<file path="config.mk">
export PLATFORM = asap7
export DESIGN_NAME = discount_factor_pipe
export DESIGN_NICKNAME = d
export VERILOG_FILES = /design/src/rtl/discount_factor_pipe.sv
export SDC_FILE = /design/constraint.sdc
export NUM_CORES = 2
export LEC_CHECK = 0
export BUFFER_PORTS_ARGS = -buffer_cell BUFx4_ASAP7_75t_R
export CAP_MARGIN = 10
export CORE_MARGIN = 1.2
export CORE_UTILIZATION = 45
export CORNER = TC
export DETAILED_ROUTE_END_ITERATION = 7
export GPL_TIMING_DRIVEN = 0
export PLACE_DENSITY = 0.74
export SYNTH_ARGS = -nofsm -noshare
export SYNTH_HDL_FRONTEND = slang
export SYNTH_HIERARCHICAL = 1
export SYNTH_MINIMUM_KEEP_SIZE = 0
export SYNTH_SLANG_ARGS = --single-unit
</file>
<file path="constraint.sdc">
# times in ps, capacitances in fF
create_clock -name clk -period 3340 [get_ports clk]
set_clock_uncertainty 15 [all_clocks]
set_input_delay 501 -clock clk [delete_from_list [all_inputs] [get_ports clk]]
set_output_delay 501 -clock clk [all_outputs]
set_load 3 [all_outputs]
</file>
<file path="src/rtl/discount_factor_pipe.sv">
// discount_factor_pipe: present value K*exp(-r*T) and discount factor exp(-r*T), signed Q6.10.
// Latency 3 cycles (S1 exponent argument, S2 exp, S3 strike multiply); one result per cycle.
// Backpressure: each stage advances when the stage after it can take data, so bubbles collapse and in_ready follows out_ready combinationally.
//
// Ports:
//   clk, rst_n            clock, asynchronous active-low reset
//   in_valid / in_ready   operand handshake for r_in (rate), t_in (expiry), k_in (strike)
//   out_valid / out_ready result handshake for df_out, pv_out, sat_out
//   sat_count             saturating count of results delivered with sat_out=1
//                         (present only when DISCOUNT_SAT_STATS_EN is defined)
//
// The exp block below evaluates 2^(x*log2(e)): the integer part of the base-2
// exponent becomes a shift, the fractional part f a quadratic mantissa
// 1 + f*(0.656 + 0.344*f). Its constants assume 10 fractional bits.

`timescale 1ns/1ps

module discount_factor_pipe #(
    parameter int W    = 16,
    parameter int FRAC = 10
) (
    input  logic         clk,
    input  logic         rst_n,
    input  logic         in_valid,
    output logic         in_ready,
    input  logic [W-1:0] r_in,
    input  logic [W-1:0] t_in,
    input  logic [W-1:0] k_in,
    output logic         out_valid,
    input  logic         out_ready,
    output logic [W-1:0] df_out,
    output logic [W-1:0] pv_out,
    output logic         sat_out
`ifdef DISCOUNT_SAT_STATS_EN
    ,
    output logic [15:0]  sat_count
`endif
);

    typedef logic signed [2*W-1:0] prod_t;

    localparam prod_t HALF = prod_t'(1) <<< (FRAC - 1);
    localparam prod_t PMAX = prod_t'({1'b0, {(W-1){1'b1}}});
    localparam prod_t PMIN = -PMAX - prod_t'(1);
    localparam logic [W-1:0] WMIN = {1'b1, {(W-1){1'b0}}};
    localparam logic [W-1:0] WMAX = {1'b0, {(W-1){1'b1}}};

    // Round-to-nearest (ties toward +inf) then clamp to W bits; MSB of the
    // result flags that the clamp fired.
    function automatic logic [W:0] round_sat(input prod_t p);
        prod_t r;
        r = (p + HALF) >>> FRAC;
        if (r > PMAX) begin
            return {1'b1, PMAX[W-1:0]};
        end else if (r < PMIN) begin
            return {1'b1, PMIN[W-1:0]};
        end else begin
            return {1'b0, r[W-1:0]};
        end
    endfunction

    logic en1, en2, en3;
    logic v1, v2;

    logic [W-1:0] arg1, k1, df2, k2, exp_y;
    logic         sat1, sat2;

    logic [W:0]   prod1_rs, prod3_rs;
    logic [W-1:0] arg_nxt;
    logic         sat_nxt;

    assign en3      = out_ready || !out_valid;
    assign en2      = en3 || !v2;
    assign en1      = en2 || !v1;
    assign in_ready = en1;

    // S1: x = -(r*T). Negating the most negative value would wrap, so it is
    // pinned to the most positive value and counted as a saturation.
    always_comb begin
        prod1_rs = round_sat(prod_t'($signed(r_in)) * prod_t'($signed(t_in)));
        sat_nxt  = prod1_rs[W];
        arg_nxt  = ~prod1_rs[W-1:0] + W'(1);
        if (prod1_rs[W-1:0] == WMIN) begin
            arg_nxt = WMAX;
            sat_nxt = 1'b1;
        end
    end

    always_ff @(posedge clk or negedge rst_n) begin
        if (!rst_n) begin
            v1   <= 1'b0;
            arg1 <= '0;
            k1   <= '0;
            sat1 <= 1'b0;
        end else if (en1) begin
            v1   <= in_valid;
            arg1 <= arg_nxt;
            k1   <= k_in;
            sat1 <= sat_nxt;
        end
    end

    // S2: exponential of the registered argument.
    exp #(.W(W)) u_exp (
        .x_in    (arg1),
        .exp_out (exp_y)
    );

    always_ff @(posedge clk or negedge rst_n) begin
        if (!rst_n) begin
            v2   <= 1'b0;
            df2  <= '0;
            k2   <= '0;
            sat2 <= 1'b0;
        end else if (en2) begin
            v2   <= v1;
            df2  <= exp_y;
            k2   <= k1;
            sat2 <= sat1;
        end
    end

    // S3: present value = K * discount factor.
    always_comb begin
        prod3_rs = round_sat(prod_t'($signed(k2)) * prod_t'($signed(df2)));
    end

    always_ff @(posedge clk or negedge rst_n) begin
        if (!rst_n) begin
            out_valid <= 1'b0;
            df_out    <= '0;
            pv_out    <= '0;
            sat_out   <= 1'b0;
        end else if (en3) begin
            out_valid <= v2;
            df_out    <= df2;
            pv_out    <= prod3_rs[W-1:0];
            sat_out   <= sat2 | prod3_rs[W];
        end
    end

`ifdef DISCOUNT_SAT_STATS_EN
    always_ff @(posedge clk or negedge rst_n) begin
        if (!rst_n) begin
            sat_count <= '0;
        end else if (out_valid && out_ready && sat_out && (sat_count != 16'hFFFF)) begin
            sat_count <= sat_count + 16'd1;
        end
    end
`endif

endmodule

// exp: combinational e^x for a signed Q.10 operand, result Q.10 clamped to [0, 2^(W-1)-1].
// Latency 0 (pure combinational).
// Backpressure: none; the surrounding pipeline stage owns flow control.
module exp #(
    parameter int W = 16
) (
    input  logic [W-1:0] x_in,
    output logic [W-1:0] exp_out
);

    localparam logic [31:0] YMAX = 32'((64'd1 << (W - 1)) - 64'd1);

    logic signed [31:0] xs, y, n;
    logic [31:0]        f, c, m, sh, t;

    always_comb begin
        xs = 32'($signed(x_in));
        // y = x*log2(e) in Q.10; n is its floor, f the non-negative fraction.
        y  = (xs * 32'sd1477) >>> 10;
        n  = y >>> 10;
        f  = {22'd0, y[9:0]};
        c  = 32'd672 + ((32'd352 * f) >> 10);
        m  = 32'd1024 + ((f * c) >> 10);
        sh = 32'd0;
        t  = 32'd0;
        exp_out = '0;
        if (!n[31]) begin
            if (n > 32'sd15) begin
                exp_out = YMAX[W-1:0];
            end else begin
                t       = m << n[3:0];
                exp_out = (t > YMAX) ? YMAX[W-1:0] : t[W-1:0];
            end
        end else begin
            // Right shift with rounding; the mantissa is below 2^11, so shifts
            // of 12 or more always round to zero.
            sh = $unsigned(-n);
            if (sh < 32'd12) begin
                t       = (m + (32'd1 << (sh[3:0] - 4'd1))) >> sh[3:0];
                exp_out = t[W-1:0];
            end
        end
    end

endmodule

</file>
==> metrics.md <==
| Metric | Value |
|---|---|
| Status | finished, final reports clean |
| FF+latch count, synth | 102 |
| YS warnings | 33 |
| Syn avg cell area | 0.112 um2 |
| Largest family of logic cells by synthesized area | adder cells |
| Post-synthesis adder-cell area fraction | 0.265 |
| Setup violations, final | 0 |
| Post-Syn Instances | 4447 |
| Placer Congestion | 0.602 |
| CP max stage cell | FAx1 |
| Post_cts resized | 0 |
| Max Slew Vio Count | 0 |
| Critical Path End | df2[0] |
| CTS tree | done |
| Hpwl dp | between 8000 and 9000 um |
| ANT nets after route | 0 |
| PortBufs | 65 |
| First-pass GRT wire length | 16400 um |
| Fin cells | a little under 5000 |
| Multi-input gate area | 398 um2 |
| Sequential area share after synthesis | 0.0776 |
| Crit path time final | 2300 ps |
| Delay-heaviest family, CP | adder cells |
| Hold_buf cts | 0 |
| Worst-margin pin slew | 203 ps |
| Xor/xnor cell area share of the yosys netlist | 0.139 |
| WS Path Type | flop to flop |
| Fraction of layout cells with a size suffix above 1 | 0.346 |
| Clk buf depth | 2 |
| Clock latency on the worst-skew pair | 67 ps |
| Rows | 122 |
| Total setup buffers inserted after CTS | 0 |
| Clock buffer count from CTS | 9 |
| Final Hold Fails | 0 |
| DR WL/cell | 2.02 um |
| CORE AREA | 1090 um2 |
| Fmax | around 430 MHz |
| First-pass DRT Iterations | 4 |
| DRC | 0 |
| Most used cell, CP | FAx1 |
| Critical path origin | arg1[6] |
| Crit path buf inv count | 15 |
| Synth top area share | 0.227 |
| Area Growth Syn to Fin | 4.71% |
| Post-route setup TNS | 0 ps |
| Max Cap Violations | 0 |
| Initial DRC Count | about 1100 |
| Layout net count | 5232 |
| I/O Pins | 87 |
| Die height | 35.7 um |
| Die ar. | 1270 um2 |
| Vias in the first global route | 33300 |
| Drt via density | 7.09 |
| RSZ-0062 raised after global routing | false |
| Reg2Reg Depth | 61 |
| Top FF cell, synth | DFFASRHQNx1 |
| Sequential cell area | between 30 and 40 um2 |
| RR Endpoint | df2[0] |
| Setup slack, reg-to-reg | 1040 ps |
| GRT Util Overall | 0.0962 |
| R2R Path Start | arg1[6] |
| Simple-gate portion of the synthesized area | 0.241 |
| Critical path arrival | 2343 ps |
| Worst Setup End Kind | flop |
| Top area cells in the synthesized netlist | FAx1, XNOR2x2, INVx1, DFFASRHQNx1, NOR2x1 |
| Dpl cells | 4919 |
| Post-synthesis compound-gate area fraction | 0.155 |
| Starting Density | 0.455 |
| Slowest cell delay on critical path | 83 ps |
| CP startpoint kind | flop |
| Levels on crit path | 61 |
| Yosys top cell by area | FAx1 |
| # H-tree levels | 3 |
| Grt total ovfl | 0 |
| Hold WC Path Type | flop to flop |
| Period utilization | 0.689 |
| FFs w/ async S/R, synth | 1.00 |
| Drt total wl | 9960 um |
| Worst EP required | 3383 ps |
| Vias | between 30000 and 40000 |
| Fillcell total | roughly 5600 |
| Largest net degree at the start of global routing | 103 |
| Die X | 35.7 um |
| Critical path peak fanout | 10 |
| Post-Synthesis Cell Area | 498 um2 |
| Synth cell types | 54 |
| CTS sink count | 102 |
| Root buffer cell | BUFx8 |
| Ant. Diodes | 0 |
| Slew Limit Headroom | 0.367 |
| Reg clk slew, reported paths | 22 ps |
-- cells in the mapped netlist (all sizes together), types with 5 or more instances --
| cell type | number |
|---|---|
| AO22 | 14 |
| FA | 555 |
| OR5 | 5 |
| AO31 | 6 |
| DFFASRHQN | 102 |
| OA22 | 17 |
| AND4 | 29 |
| INV | 968 |
| AND3 | 99 |
| AOI21 | 66 |
| AO211 | 9 |
| OR4 | 36 |
| OR3 | 101 |
| XNOR2 | 292 |
| AO221 | 27 |
| OA221 | 7 |
| NOR2 | 392 |
| NAND3 | 9 |
| AND2 | 364 |
| XOR2 | 138 |
| OA21 | 123 |
| AOI22 | 29 |
| OA211 | 59 |
| OR2 | 109 |
| AND5 | 8 |
| OAI21 | 46 |
| AOI211 | 16 |
| AO32 | 22 |
| BUF | 246 |
| NOR3 | 11 |
| AO21 | 204 |
| OAI22 | 7 |
| OA31 | 5 |
| MAJ | 141 |
| NAND2 | 174 |
-- how the worst min path moves through the flow --
| stage | endpoint | cells after the start | slack, ps | start |
|---|---|---|---|---|
| 3_5_place_dp | pv_out[9] | 1 | 42 | pv_out[9] |
| 3_3_place_gp | pv_out[14] | 1 | 42 | pv_out[14] |
| 4_1_cts | pv_out[9] | 1 | 42 | pv_out[9] |
| 5_1_grt | pv_out[13] | 1 | 44 | pv_out[13] |
| 2_1_floorplan | sat1 | 1 | 40 | sat1 |
| 6_report | pv_out[5] | 1 | 41 | pv_out[5] |
-- metrics by stage --
stage / instance area, um2 / hold WS [ps] / setup WS, ps / utilization
5_1_grt: 521 / 43.6 / 939 / 0.477
2_1_floorplan: 502 / 39.6 / 1229 / -
4_1_cts: 521 / 41.7 / 1034 / 0.476
6_report: 521 / 41.2 / 1040 / 0.477
3_3_place_gp: 518 / 41.9 / 1055 / 0.473
3_5_place_dp: 518 / 42.3 / 1047 / 0.473
-- registers in the layout, indices dropped and copies added, names as in the netlist --
name / flops
arg1: 16
df2: 16
df_out: 16
k1: 16
k2: 16
out_valid: 1
pv_out: 16
sat1: 1
sat2: 1
sat_out: 1
v1: 1
v2: 1
-- cell type report --
type | instances | share of cell area
buffer | 246 | 0.0361
clock buffer | 9 | 0.00302
clock inverter | 7 | 0.00285
inverter | 968 | 0.0813
multi-input combinational | 3129 | 0.763
sequential | 102 | 0.0741
tap | 306 | 0.0171
tie | 103 | 0.00864
timing repair buffer | 66 | 0.0136
-- kinds of logic after synthesis --
group	Yosys count
AOI/OAI and AO/OA	666
xor gates and xnor gates	430
and+or+nand+nor	1337
adders and majority gates	696
buffers and inverters	1214
DFF	102
other	2
-- layer usage --
layer | routed length [um] | vias to the layer above | GRT usage | share of wire
M7 | 3 | - | 0.0000437 | 0.00030
M6 | 5 | 2 | 0.0000973 | 0.00050
M5 | 180 | 8 | 0.0134 | 0.018
M4 | 1080 | 117 | 0.0157 | 0.11
M3 | 5270 | 2137 | 0.208 | 0.53
M2 | 3420 | 20000 | 0.226 | 0.34
M1 | - | 12800 | - | -
-- placed cells by master (no fill, tap or decap), types with 9 or more instances in the layout --
master	n
AO21x1	203
AO32x1	22
NAND2x1	174
OAI21x1	46
AND3x1	98
FAx1	555
OR2x2	109
AOI211x1	16
XNOR2x2	286
OA22x2	17
NOR3x1	10
OA21x2	123
NOR2x1	392
BUFx6f	10
AOI22x1	29
OR4x1	36
AO221x1	27
AOI21x1	66
OR3x1	101
MAJx2	141
TIEHIx1	102
XOR2x2	137
OA211x2	59
AND4x1	27
NAND3x1	9
BUFx2	227
BUFx8	9
DFFASRHQNx1	102
BUFx4	65
AND2x2	363
AO22x1	13
INVx1	966
AO211x2	9
Power is left out: the tool's default activity adds up to more than one toggle a clock period on the data nets, which glitch-free logic cannot reach.
